$ cat config.mk
export PLATFORM = asap7
export DESIGN_NAME = daisy_chain_spi_sequencer_flat
export DESIGN_NICKNAME = d
export VERILOG_FILES = /design/src/rtl/daisy_chain_spi_sequencer_if.sv /design/src/rtl/daisy_chain_spi_sequencer.sv /design/src/flat_wrapper.sv
export SDC_FILE = /design/constraint.sdc
export NUM_CORES = 1
export LEC_CHECK = 0
export BUFFER_PORTS_ARGS = -buffer_cell BUFx3_ASAP7_75t_R
export CORE_MARGIN = 1
export CORE_UTILIZATION = 60
export CORNER = BC
export DETAILED_ROUTE_END_ITERATION = 10
export PLACE_DENSITY = 0.8
export REMOVE_ABC_BUFFERS = 1
export SYNTH_ARGS = -nofsm -noshare
export SYNTH_HDL_FRONTEND = slang
export SYNTH_SLANG_ARGS = --single-unit
$ cat constraint.sdc
# times in ps, capacitances in fF
create_clock -name clk -period 1050 [get_ports clk]
set_input_delay 105 -clock clk [delete_from_list [all_inputs] [get_ports clk]]
set_output_delay 105 -clock clk [all_outputs]
set_load 3 [all_outputs]
$ cat src/rtl/daisy_chain_spi_sequencer_if.sv
// ============================================================================
// daisy_chain_spi_sequencer_if : config, capture, control and SPI pin bundle
// Rev 1.0
// ============================================================================
`default_nettype none

interface daisy_chain_spi_sequencer_if #(
   parameter int FRAME_BITS = 16,
   parameter int AW         = 2
);
   logic                  i_cfg_we;
   logic [AW-1:0]         i_cfg_addr;
   logic [FRAME_BITS-1:0] i_cfg_data;
   logic                  i_start;
   logic                  i_auto_en;
   logic [15:0]           i_auto_period;
   logic [AW-1:0]         i_rd_addr;
   logic [FRAME_BITS-1:0] o_rd_data;
   logic                  o_busy;
   logic                  o_done;
   logic                  o_spi_cs;
   logic                  o_spi_clk;
   logic                  o_spi_mosi;
   logic                  i_spi_miso;

   modport slave (
      input  i_cfg_we, i_cfg_addr, i_cfg_data, i_start, i_auto_en,
             i_auto_period, i_rd_addr, i_spi_miso,
      output o_rd_data, o_busy, o_done, o_spi_cs, o_spi_clk, o_spi_mosi
   );

   modport master (
      output i_cfg_we, i_cfg_addr, i_cfg_data, i_start, i_auto_en,
             i_auto_period, i_rd_addr, i_spi_miso,
      input  o_rd_data, o_busy, o_done, o_spi_cs, o_spi_clk, o_spi_mosi
   );
endinterface

`default_nettype wire

$ cat src/rtl/daisy_chain_spi_sequencer.sv
// ============================================================================
// daisy_chain_spi_sequencer : SPI mode-0 master shifting one full frame
// through a chain of N sensors, with single-shot and periodic scheduling.
// Rev 1.0
// ============================================================================
`default_nettype none

module daisy_chain_spi_sequencer #(
   parameter int N_SENSORS  = 4,
   parameter int FRAME_BITS = 16,
   parameter int CLK_DIV    = 4,
   parameter int AW         = 2
) (
   input  logic                          clk,
   input  logic                          rst,
   daisy_chain_spi_sequencer_if.slave    bus
);

   localparam int TOTAL = N_SENSORS * FRAME_BITS;
   localparam int BCW   = $clog2(TOTAL + 1);
   localparam int DW    = (CLK_DIV > 1) ? $clog2(CLK_DIV) : 1;
   localparam logic [DW-1:0]  c_DIV_LAST = DW'(CLK_DIV - 1);
   localparam logic [BCW-1:0] c_BIT_LAST = BCW'(TOTAL - 1);

   typedef enum logic [1:0] {
      S_IDLE     = 2'd0,
      S_SHIFT_LO = 2'd1,
      S_SHIFT_HI = 2'd2,
      S_HOLD     = 2'd3
   } state_t;

   state_t                r_state;
   logic [FRAME_BITS-1:0] r_cfg     [N_SENSORS];
   logic [FRAME_BITS-1:0] r_cap_buf [N_SENSORS];
   logic [TOTAL-1:0]      r_shift;
   logic [TOTAL-1:0]      r_cap;
   logic [BCW-1:0]        r_bit;
   logic [DW-1:0]         r_div;
   logic [15:0]           r_idle;
   logic                  r_cs;
   logic                  r_sclk;
   logic                  r_mosi;
   logic                  r_busy;
   logic                  r_done;

   logic [AW-1:0]         w_cfg_addr;
   logic [AW-1:0]         w_rd_addr;
   logic [TOTAL-1:0]      w_snapshot;
   logic [15:0]           w_period;
   logic                  w_div_end;
   logic                  w_auto_trig;
   logic                  w_go;
   logic                  w_cfg_ok;

   assign w_cfg_addr  = bus.i_cfg_addr;
   assign w_rd_addr   = bus.i_rd_addr;
   assign w_cfg_ok    = bus.i_cfg_we && (int'(w_cfg_addr) < N_SENSORS);
   assign w_div_end   = (r_div == c_DIV_LAST);
   assign w_period    = (bus.i_auto_period == 16'd0) ? 16'd1 : bus.i_auto_period;
   assign w_auto_trig = bus.i_auto_en && (r_idle >= w_period);
   assign w_go        = bus.i_start || w_auto_trig;

   // Slot N-1 occupies the top of the frame so it leaves the master first.
   always_comb begin
      w_snapshot = '0;
      for (int i = 0; i < N_SENSORS; i++) begin
         w_snapshot[i*FRAME_BITS +: FRAME_BITS] = r_cfg[i];
      end
   end

   always_ff @(posedge clk or posedge rst) begin
      if (rst) begin
         r_state <= S_IDLE;
         r_shift <= '0;
         r_cap   <= '0;
         r_bit   <= '0;
         r_div   <= '0;
         r_idle  <= '0;
         r_cs    <= 1'b1;
         r_sclk  <= 1'b0;
         r_mosi  <= 1'b0;
         r_busy  <= 1'b0;
         r_done  <= 1'b0;
         for (int i = 0; i < N_SENSORS; i++) begin
            r_cfg[i]     <= '0;
            r_cap_buf[i] <= '0;
         end
      end else begin
         r_done <= 1'b0;
         if (w_cfg_ok) begin
            r_cfg[w_cfg_addr] <= bus.i_cfg_data;
         end
         case (r_state)
            S_IDLE: begin
               r_div <= '0;
               r_bit <= '0;
               if (w_go) begin
                  r_shift <= w_snapshot;
                  r_mosi  <= w_snapshot[TOTAL-1];
                  r_cs    <= 1'b0;
                  r_busy  <= 1'b1;
                  r_idle  <= '0;
                  r_state <= S_SHIFT_LO;
               end else if (!bus.i_auto_en) begin
                  r_idle <= '0;
               end else begin
                  r_idle <= r_idle + 16'd1;
               end
            end
            S_SHIFT_LO: begin
               if (w_div_end) begin
                  r_div   <= '0;
                  r_sclk  <= 1'b1;
                  r_cap   <= {r_cap[TOTAL-2:0], bus.i_spi_miso};
                  r_state <= S_SHIFT_HI;
               end else begin
                  r_div <= r_div + 1'b1;
               end
            end
            S_SHIFT_HI: begin
               if (w_div_end) begin
                  r_div  <= '0;
                  r_sclk <= 1'b0;
                  if (r_bit != c_BIT_LAST) begin
                     r_shift <= r_shift << 1;
                     r_mosi  <= r_shift[TOTAL-2];
                     r_bit   <= r_bit + 1'b1;
                     r_state <= S_SHIFT_LO;
                  end else begin
                     r_state <= S_HOLD;
                  end
               end else begin
                  r_div <= r_div + 1'b1;
               end
            end
            S_HOLD: begin
               if (w_div_end) begin
                  r_div   <= '0;
                  r_cs    <= 1'b1;
                  r_busy  <= 1'b0;
                  r_done  <= 1'b1;
                  r_idle  <= '0;
                  r_state <= S_IDLE;
                  // Last word received belongs to sensor 0, so it lands in slot 0.
                  for (int i = 0; i < N_SENSORS; i++) begin
                     r_cap_buf[i] <= r_cap[i*FRAME_BITS +: FRAME_BITS];
                  end
               end else begin
                  r_div <= r_div + 1'b1;
               end
            end
            default: r_state <= S_IDLE;
         endcase
      end
   end

   assign bus.o_rd_data  = r_cap_buf[w_rd_addr];
   assign bus.o_busy     = r_busy;
   assign bus.o_done     = r_done;
   assign bus.o_spi_cs   = r_cs;
   assign bus.o_spi_clk  = r_sclk;
   assign bus.o_spi_mosi = r_mosi;

endmodule

`default_nettype wire
$ cat src/flat_wrapper.sv
// flat-port wrapper written by rule: the top's interface ports become plain ports
module daisy_chain_spi_sequencer_flat 
#(
   parameter int N_SENSORS  = 4,
   parameter int FRAME_BITS = 16,
   parameter int CLK_DIV    = 4,
   parameter int AW         = 2
)
  (clk, rst, bus_i_cfg_we, bus_i_cfg_addr, bus_i_cfg_data, bus_i_start, bus_i_auto_en, bus_i_auto_period, bus_i_rd_addr, bus_i_spi_miso, bus_o_rd_data, bus_o_busy, bus_o_done, bus_o_spi_cs, bus_o_spi_clk, bus_o_spi_mosi);
  daisy_chain_spi_sequencer_if #(.FRAME_BITS(FRAME_BITS), .AW(AW)) bus_i ();
  input  logic clk;
  input  logic rst;
  input wire logic [$bits(bus_i.i_cfg_we)-1:0] bus_i_cfg_we;
  input wire logic [$bits(bus_i.i_cfg_addr)-1:0] bus_i_cfg_addr;
  input wire logic [$bits(bus_i.i_cfg_data)-1:0] bus_i_cfg_data;
  input wire logic [$bits(bus_i.i_start)-1:0] bus_i_start;
  input wire logic [$bits(bus_i.i_auto_en)-1:0] bus_i_auto_en;
  input wire logic [$bits(bus_i.i_auto_period)-1:0] bus_i_auto_period;
  input wire logic [$bits(bus_i.i_rd_addr)-1:0] bus_i_rd_addr;
  input wire logic [$bits(bus_i.i_spi_miso)-1:0] bus_i_spi_miso;
  output wire logic [$bits(bus_i.o_rd_data)-1:0] bus_o_rd_data;
  output wire logic [$bits(bus_i.o_busy)-1:0] bus_o_busy;
  output wire logic [$bits(bus_i.o_done)-1:0] bus_o_done;
  output wire logic [$bits(bus_i.o_spi_cs)-1:0] bus_o_spi_cs;
  output wire logic [$bits(bus_i.o_spi_clk)-1:0] bus_o_spi_clk;
  output wire logic [$bits(bus_i.o_spi_mosi)-1:0] bus_o_spi_mosi;
  assign bus_i.i_cfg_we = bus_i_cfg_we;
  assign bus_i.i_cfg_addr = bus_i_cfg_addr;
  assign bus_i.i_cfg_data = bus_i_cfg_data;
  assign bus_i.i_start = bus_i_start;
  assign bus_i.i_auto_en = bus_i_auto_en;
  assign bus_i.i_auto_period = bus_i_auto_period;
  assign bus_i.i_rd_addr = bus_i_rd_addr;
  assign bus_i.i_spi_miso = bus_i_spi_miso;
  assign bus_o_rd_data = bus_i.o_rd_data;
  assign bus_o_busy = bus_i.o_busy;
  assign bus_o_done = bus_i.o_done;
  assign bus_o_spi_cs = bus_i.o_spi_cs;
  assign bus_o_spi_clk = bus_i.o_spi_clk;
  assign bus_o_spi_mosi = bus_i.o_spi_mosi;
  daisy_chain_spi_sequencer #(.N_SENSORS(N_SENSORS), .FRAME_BITS(FRAME_BITS), .CLK_DIV(CLK_DIV), .AW(AW)) u_core (.clk(clk), .rst(rst), .bus(bus_i));
endmodule
==> metrics, run 1 <==
PwrDens approximately 6600 nW/um2; Total GRT Usage 10.5%; Cells after Synth between 1,000 and 1,500; Post-Route Skew 4.24 ps; CTS buffer count 34; IO Count 63; switching share of power 34.0%; fin crit share 46.3%; DP Worst Slack 504 ps; crit path max fanout 67; DRC Markers 0; clock latency on the worst-skew pair 69 ps; Crit. End Element register; combinational share of power 32.8%; clock sink count approximately 290; adder-cell share of the synthesized area less than 1%; Core Rows 68; post-synthesis simple-gate area fraction between 15 and 20%; Die Span X 20.7 um; cts hold-fix bufs 0; Final setup viols 0; CP startpoint u_core.r_idle[14]$_DFFE_PP0P_; Hold Violations, Final 0; minimum clock period slightly below 500 ps; P&R area growth vs syn 11.0%; Clk network pwr share 21.3%; synthesized flop and latch total 287; largest family of logic cells by synthesized area compound AO/OA/AOI/OAI gates; Final TNS setup 0 ps; Die Footprint between 400 and 500 um2; final setup margin 564 ps; Max-Cap Viols 0; share of layout cells above drive strength 1 28.0%; via count ~13,000; DIE HEIGHT 20.7 um; Routed Antenna Nets 0; global-route wire length before repair 6120 um; hold path startpoint u_core.bus.o_spi_cs$_DFFE_PP1P_; worst reg2reg path startpoint u_core.r_idle[14]$_DFFE_PP0P_; CP required 1102 ps; xor and xnor fraction of the mapped netlist area 0.925%; CTS root buffer BUFx4; Final Cell Area 233 um2; post-synth cell types 38; status finished, final reports clean; sequential-to-total area share from yosys stat 51.9%; via/cell ratio 7.50; top-area cell type share of the netlist area 51.9%; Internal Power 1.02 mW; Least-Margin Pin Slew approximately 260 ps; hold_ws a little under 40 ps; Async SR Flop Fraction 100%; leakage power figure 116 nW; Sw Pwr approximately 0.53 mW; fill cell count 1,762; f_max 2.06 GHz; Clock transition at path regs 12 ps; aggregate global routing overflow 0; GPL Wtd Cong 0.562; Avg Synthesized Cell Area roughly 0.15 um2; fin. max-slew vios 0; Layout Utilization between 60 and 70%; synthesized area 210 um2; complex-gate fraction of the synthesized area approximately a quarter; main flop type after synthesis DFFASRHQNx1; yosys warns 1; arrival time of the worst setup path 538 ps; vias in the first global route 12,700; Synth area leaders DFFASRHQNx1 52%, AOI21x1 8.9%, OA21x2 5.4%, NAND2x1 5.1%, OA211x2 4.7%; I/O Buffers 62; worst setup path class reg -> reg; Area after DPL 224 um2; Iteration-0 DRC Markers 370; # diodes 0; VDD IR max 0.00285 V; H-tree Lvls 2; largest net degree at the start of global routing 138; core footprint 342 um2; Rel. slew slack 18.5%; CP Launch Type register; wire length per cell 2.05 um; Max clock buf depth 3; fin nets between 1,500 and 2,000; Flop pwr share 45.9%; routed wire length 3690 um; TritonCTS clock tree built; DRT Pass-1 Iters 6; PostCTS Resize Cnt 0; Post CTS Setup Buffer Count 0; Hold Crit Class reg -> reg; RSZ-0062 raised after global routing no; cell accounting for the most synthesized area DFFASRHQNx1; placed wire-length estimate 2170 um; Starting Density approximately three fifths
## worst max-delay path, cell delays in order (launching register included)
cell and delay [ps]:
DFFASRHQNx1 57, XNOR2x2 32, OR5x1 40, AO21x1 24, NAND2x1 15, OA31x2 74
OAI21x1 109, BUFx3 71, AOI21x1 19
## metrics by stage
step	power (mW)	instances
3_3_place_gp	1.22	1740
2_1_floorplan	1.16	1532
5_1_grt	1.60	1799
3_5_place_dp	1.22	1740
4_1_cts	1.55	1798
6_report	1.55	1799
## power groups by stage
stage | combinational [mW] | sequential [mW] | clock, mW
3_5_place_dp | 0.505 | 0.719 | 0
6_report | 0.508 | 0.710 | 0.329
2_1_floorplan | 0.434 | 0.726 | 0
5_1_grt | 0.532 | 0.718 | 0.345
4_1_cts | 0.507 | 0.711 | 0.332
3_3_place_gp | 0.498 | 0.717 | 0
## final cells by class
type,instances,area (um2),share of cell area [%]
sequential,287,109,46.8
multi-input combinational,883,89.2,38.3
tie,287,12.6,5.39
clock buffer,56,8.00,3.44
timing repair buffer,73,6.68,2.87
tap,136,3.97,1.70
inverter,75,3.34,1.43
clock inverter,2,0.146,0.0627
## cells in the mapped netlist (2+ instances only)
cell,number
AND2x2,106
AND3x1,66
AND4x1,4
AO21x1,106
AO22x1,2
AOI21x1,160
BUFx2,95
BUFx3,12
BUFx6f,2
DFFASRHQNx1,287
INVx1,74
NAND2x1,123
NOR2x1,28
OA211x2,85
OA21x2,111
OA222x2,2
OA22x2,4
OAI21x1,18
OAI22x1,2
OR2x2,6
OR3x1,19
OR4x1,14
OR5x1,5
XNOR2x2,9
XOR2x2,2
## cell usage in the layout, fill, tap and decap left out, types with 28 or more instances in the layout
cell type and count:
AND2x2 106, AND3x1 66, AO21x1 106, AOI21x1 160
BUFx3 71, BUFx8 37, DFFASRHQNx1 287, INVx1 72
NAND2x1 122, NOR2x1 28, OA211x2 85, OA21x2 111
TIEHIx1 287
## sequential cells by signal, summed over array words and instances (netlist names)
signal and cells:
u_core.bus.o_spi_clk 1, u_core.r_idle 16, u_core.r_cap_buf 64, u_core.r_bit 7, u_core.r_state 2, u_core.r_div 2, u_core.r_shift 63, u_core.r_cap 64
u_core.bus.o_busy 1, u_core.r_cfg 64, u_core.bus.o_spi_cs 1, u_core.bus.o_done 1, u_core.bus.o_spi_mosi 1
## path summary, 6_finish.rpt
path,to,slack (ps),depth (start not counted)
worst max-delay path,u_core.r_shift[31]$_DFFE_PP0P_,564,8
worst min-delay path,u_core.bus.o_spi_cs$_DFFE_PP1P_,39,1
worst max register to register,u_core.r_shift[31]$_DFFE_PP0P_,564,8
worst min register to register,u_core.bus.o_spi_cs$_DFFE_PP1P_,39,1
max in group asynchronous,u_core.r_cfg[13]$_DFFE_PP0P_,813,4
min in group asynchronous,u_core.r_cap[0]$_DFFE_PP0P_,59,2
## routing by layer
layer  track usage, %  up-vias  routed length [um]
M7                  0        -                   0
M6                  0        0                   0
M5               2.19        0                 103
M4               1.84      107                 352
M3               23.0      839                1970
M2               24.0     7619                1260
M1                  -     4928                   -
## kinds of logic (layout without fill, tap and decap cells)
kind of cell	after synthesis	after routing
buffers and inverters	184	206
adder cells (fa/ha/maj)	1	1
flip-flops	287	287
XOR/XNOR	12	12
AO/OA/AOI/OAI	494	494
AND/OR/NAND/NOR	376	376
other	1	287
(Power assumes the default switching activity.)
==> run 2, diff against run 1 <==
clock period = 470 ps   (was 1050 ps; I/O delays follow)
==> metrics, run 2 (synthesis results as in run 1) <==
Hold Crit Class in -> async; Final setup viols 0; fin crit share roughly 73%; share of layout cells above drive strength 1 29.1%; Post-Route Skew 4.32 ps; f_max 2.92 GHz; CP Launch Type register; IO Count between 60 and 70; Iteration-0 DRC Markers 320; vias in the first global route approximately 13,000; Clk network pwr share 21.8%; Flop pwr share 45.5%; Layout Utilization 68.7%; switching share of power 33.9%; top flop regs u_core.r_cap x64, u_core.r_cap_buf x64, u_core.r_cfg x64; fin nets 1,707; via count 13,700; minimum clock period about 340 ps; arrival time of the worst setup path 395 ps; GPL Wtd Cong 0.571; via/cell ratio 7.49; clock latency on the worst-skew pair around 68 ps; status finished, final reports clean; worst reg2reg path depth 8; Max clock buf depth 3; Clock transition at path regs 13 ps; Starting Density 61.3%; PostCTS Resize Cnt 0; CTS root buffer BUFx4; Sw Pwr 1.18 mW; Routed Antenna Nets 0; Least-Margin Pin Slew 232 ps; largest net degree at the start of global routing 71; crit path max fanout 37; worst setup path class reg -> reg; Die Footprint 428 um2; # diodes 0; placed wire-length estimate 2220 um; Hold Violations, Final 0; global-route wire length before repair 6210 um; P&R area growth vs syn 12.1%; I/O Buffers 62; wire length per cell 2.03 um; Rel. slew slack 27.5%; fin. max-slew vios 0; aggregate global routing overflow 0; clock sink count 287; DP Worst Slack 150 ps; final setup margin about 130 ps; Core Rows 68; Post CTS Setup Buffer Count 0; DRT Pass-1 Iters 4; commonest non-fill, non-tap cells in the layout 287 x DFFASRHQNx1, 287 x TIEHIx1, 160 x AOI21x1; Die Span X 20.7 um; VDD IR max between 0.005 and 0.006 V; Crit. End Element register; core footprint approximately 340 um2; DIE HEIGHT 20.7 um; TritonCTS clock tree built; RSZ-0062 raised after global routing no; Internal Power 2.30 mW; routed wire length 3700 um; CP required around 520 ps; fill cell count 1,767; combinational share of power roughly 33%; CTS buffer count 34; H-tree Lvls 2; Total GRT Usage approximately a tenth; Max-Cap Viols 0; cts hold-fix bufs 17; leakage power figure 118 nW; PwrDens 14,800 nW/um2; DRC Markers 0
==> run 2: final timing paths <==
| path | startpoint | to | slack (ps) |
|---|---|---|---|
| worst max-delay path | u_core.r_idle[14]$_DFFE_PP0P_ | u_core.r_shift[27]$_DFFE_PP0P_ | 127 |
| worst min-delay path | rst | u_core.r_state[1]$_DFFE_PP0P_ | 4 |
| worst min register to register | u_core.r_shift[53]$_DFFE_PP0P_ | u_core.r_shift[53]$_DFFE_PP0P_ | 39 |
| max in group asynchronous | rst | u_core.r_cfg[9]$_DFFE_PP0P_ | 340 |
| worst max register to register | u_core.r_idle[14]$_DFFE_PP0P_ | u_core.r_shift[27]$_DFFE_PP0P_ | 127 |
| min in group clk | bus_i_start | u_core.r_idle[2]$_DFFE_PP0P_ | 5 |
==> run 2: final cells by class <==
class / instances / area (um2) / share of cell area [%]
tie: 287 / 12.6 / 5.34
clock inverter: 2 / 0.175 / 0.0745
tap: 136 / 3.97 / 1.69
multi-input combinational: 883 / 89.2 / 38.0
clock buffer: 57 / 8.34 / 3.55
sequential: 287 / 109 / 46.3
inverter: 75 / 3.34 / 1.42
timing repair buffer: 97 / 8.51 / 3.62
==> run 2: per-layer routing <==
layer | global-route usage (%) | routed length, um | share of wire (%) | up-vias
M1 | - | - | - | 4975
M2 | 25.4 | 1300 | 35 | 7792
M3 | 22.7 | 1960 | 53 | 796
M4 | 1.64 | 354 | 9.6 | 101
M5 | 2.10 | 93 | 2.5 | 0
M6 | 0 | 0 | 0 | 0
M7 | 0 | 0 | 0 | -
==> run 2: per-stage QoR <==
step / total power [mW] / setup TNS [ps] / cell area [um2] / hold WS [ps] / cells
floorplan: 2.59 / -46146 / 214 / 37.1 / 1532
global placement: 2.72 / 0 / 225 / 38.6 / 1747
detailed placement: 2.74 / 0 / 225 / 38.5 / 1747
CTS: 3.49 / 0 / 235 / 1.42 / 1823
global route: 3.59 / 0 / 235 / 0.342 / 1824
finish: 3.49 / 0 / 235 / 4.10 / 1824
==> run 2: critical path, cell delays in order, from the launching register on <==
cell and delay [ps]:
DFFASRHQNx1 57, XNOR2x2 32, OR5x1 40, AO21x1 24, NAND2x1 14, OA31x2 26, OAI21x1 41, BUFx6f 35
AOI21x1 19
==> run 2: power groups by stage <==
stage,logic (mW),registers (mW),clock network [mW]
after floorplan,0.969,1.62,0
after global placement,1.12,1.60,0
after detailed placement,1.13,1.61,0
after CTS,1.14,1.59,0.764
after global routing,1.19,1.61,0.795
final,1.14,1.59,0.761
==> run 3, diff against run 2 <==
CORE_UTILIZATION = 56   (was 60)
PLACE_DENSITY = 0.78   (was 0.8)
clock period = 280 ps   (was 470 ps; I/O delays follow)
==> metrics, run 3 (synthesis results as in run 1) <==
status finished, final reports clean; H-tree Lvls 2; clock sink count 287; # diodes 0; RSZ-0062 raised after global routing no; DIE HEIGHT 21.3 um; f_max 3.58 GHz; Iteration-0 DRC Markers 328; Hold Violations, Final 0; Worst R2R Setup Slack 0.7 ps; TritonCTS clock tree built; aggregate global routing overflow 0; placed wire-length estimate between 2000 and 2500 um; Hold Crit Class in -> async; CP required 335 ps; Least-Margin Pin Slew 139 ps; Routed Antenna Nets 0; Die Footprint 456 um2; Die Span X about 21 um; global-route wire length before repair 6530 um; Rel. slew slack 56.4%; Area after DPL 229 um2; FF-to-FF End u_core.r_shift[62]$_DFFE_PP0P_; CTS root buffer BUFx4; worst reg2reg path startpoint u_core.r_idle[14]$_DFFE_PP0P_; commonest non-fill, non-tap cells in the layout 287 x DFFASRHQNx1, 287 x TIEHIx1, 160 x AOI21x1; via count 14,100; arrival time of the worst setup path 334 ps; P&R area growth vs syn 15.9%; CTS buffer count 35; minimum clock period 279 ps; Total GRT Usage 10.6%; CP Launch Type register; fin crit share 99.8%; VDD IR max 0.00762 V; worst setup path class reg -> reg; GPL Wtd Cong 0.555; Clock transition at path regs 12 ps; fin nets 1,804; Final Cell Area 243 um2; crit path max fanout 36; worst reg2reg path depth 8; fin. max-slew vios 0; DRC Markers 0; wire length per cell 2.05 um; Final setup viols 0; share of layout cells above drive strength 1 32.8%; top flop regs u_core.r_cap x64, u_core.r_cap_buf x64, u_core.r_cfg x64; Max clock buf depth 3; via/cell ratio 7.35; routed wire length slightly below 4000 um; clock latency on the worst-skew pair 73 ps; largest net degree at the start of global routing 66; Max-Cap Viols 0; hold_ws 2.00 ps; core footprint 370 um2; vias in the first global route 13,300; final setup margin just under 0.7 ps; Crit. End Element register; DP Worst Slack ~8.9 ps; Post-Route Skew 5.37 ps; IO Count 63; fill cell count 1,883; PwrDens 24,400 nW/um2; Core Rows 71; DRT Pass-1 Iters 4; I/O Buffers 62; leakage power figure about 130 nW; Starting Density 56.7%
run 3: cell types whose count changed in the layout (fill, tap and decap cells not counted):
cell,before,now
BUFx2,31,84
BUFx10,0,1
BUFx12,1,0
INVx5,1,0
BUFx8,38,39
BUFx6f,5,12
BUFx3,74,106
run 3: per-layer routing:
layer,up-vias,global-route usage (%),wire length [um]
M2,8087,25.1,1400
M5,0,2.38,95
M1,5164,-,-
M6,0,0,0
M7,-,0,0
M3,793,22.5,2060
M4,92,2.08,385
run 3: layout make-up:
class / instances / area, um2 / share of cell area, %
inverters: 75 / 3.34 / 1.38
clock inverters: 1 / 0.0729 / 0.0300
flip-flops and latches: 287 / 109 / 44.8
clock buffers: 54 / 8.06 / 3.32
multi-input cells: 883 / 89.2 / 36.7
tie cells: 287 / 12.6 / 5.17
well taps: 142 / 4.14 / 1.71
repair buffers: 193 / 16.6 / 6.85
run 3: repair_timing:
item | CTS | global route
hold buffers | 74 | 0
setup buffers | 0 | 3
endpoints found under the hold margin | 111 | 0
setup endpoints to repair | 0 | 33
resized for setup | 0 | 2
run 3: where the power goes:
part	internal, mW	switching, mW
combinational	0.956	1.05
sequential	2.23	0.432
clock	0.713	0.537
run 3: how the worst max path moves through the flow:
| stage | start | to | slack [ps] | cells past startpoint |
|---|---|---|---|---|
| after floorplan | rst | u_core.bus.o_spi_cs$_DFFE_PP1P_ | -489 | 1 |
| after global placement | u_core.r_idle[15]$_DFFE_PP0P_ | u_core.r_shift[62]$_DFFE_PP0P_ | 15 | 8 |
| after detailed placement | u_core.r_idle[15]$_DFFE_PP0P_ | u_core.bus.o_spi_mosi$_DFFE_PP0P_ | 9 | 8 |
| after CTS | u_core.r_idle[15]$_DFFE_PP0P_ | u_core.bus.o_spi_mosi$_DFFE_PP0P_ | 3 | 8 |
| after global routing | u_core.r_idle[14]$_DFFE_PP0P_ | u_core.r_shift[30]$_DFFE_PP0P_ | 0.4 | 8 |
| final | u_core.r_idle[14]$_DFFE_PP0P_ | u_core.r_shift[62]$_DFFE_PP0P_ | 0.7 | 8 |
run 3: metrics by stage:
step	utilization [%]	power, mW	instances	TNS, ps
final	65.7	5.92	1922	0
after global routing	65.7	6.10	1922	0
after CTS	65.6	5.92	1919	0
after detailed placement	62.0	4.65	1790	0
after global placement	62.0	4.61	1790	0
after floorplan	-	4.35	1532	-133624
run 3: worst max-delay path, cell delays in order, from the launching register on:
cell and delay, ps:
DFFASRHQNx1 45, XNOR2x2 29, OR5x1 39, AO21x1 24, NAND2x1 15, OA31x2 29
OAI21x1 13, BUFx10 26, AOI21x1 18
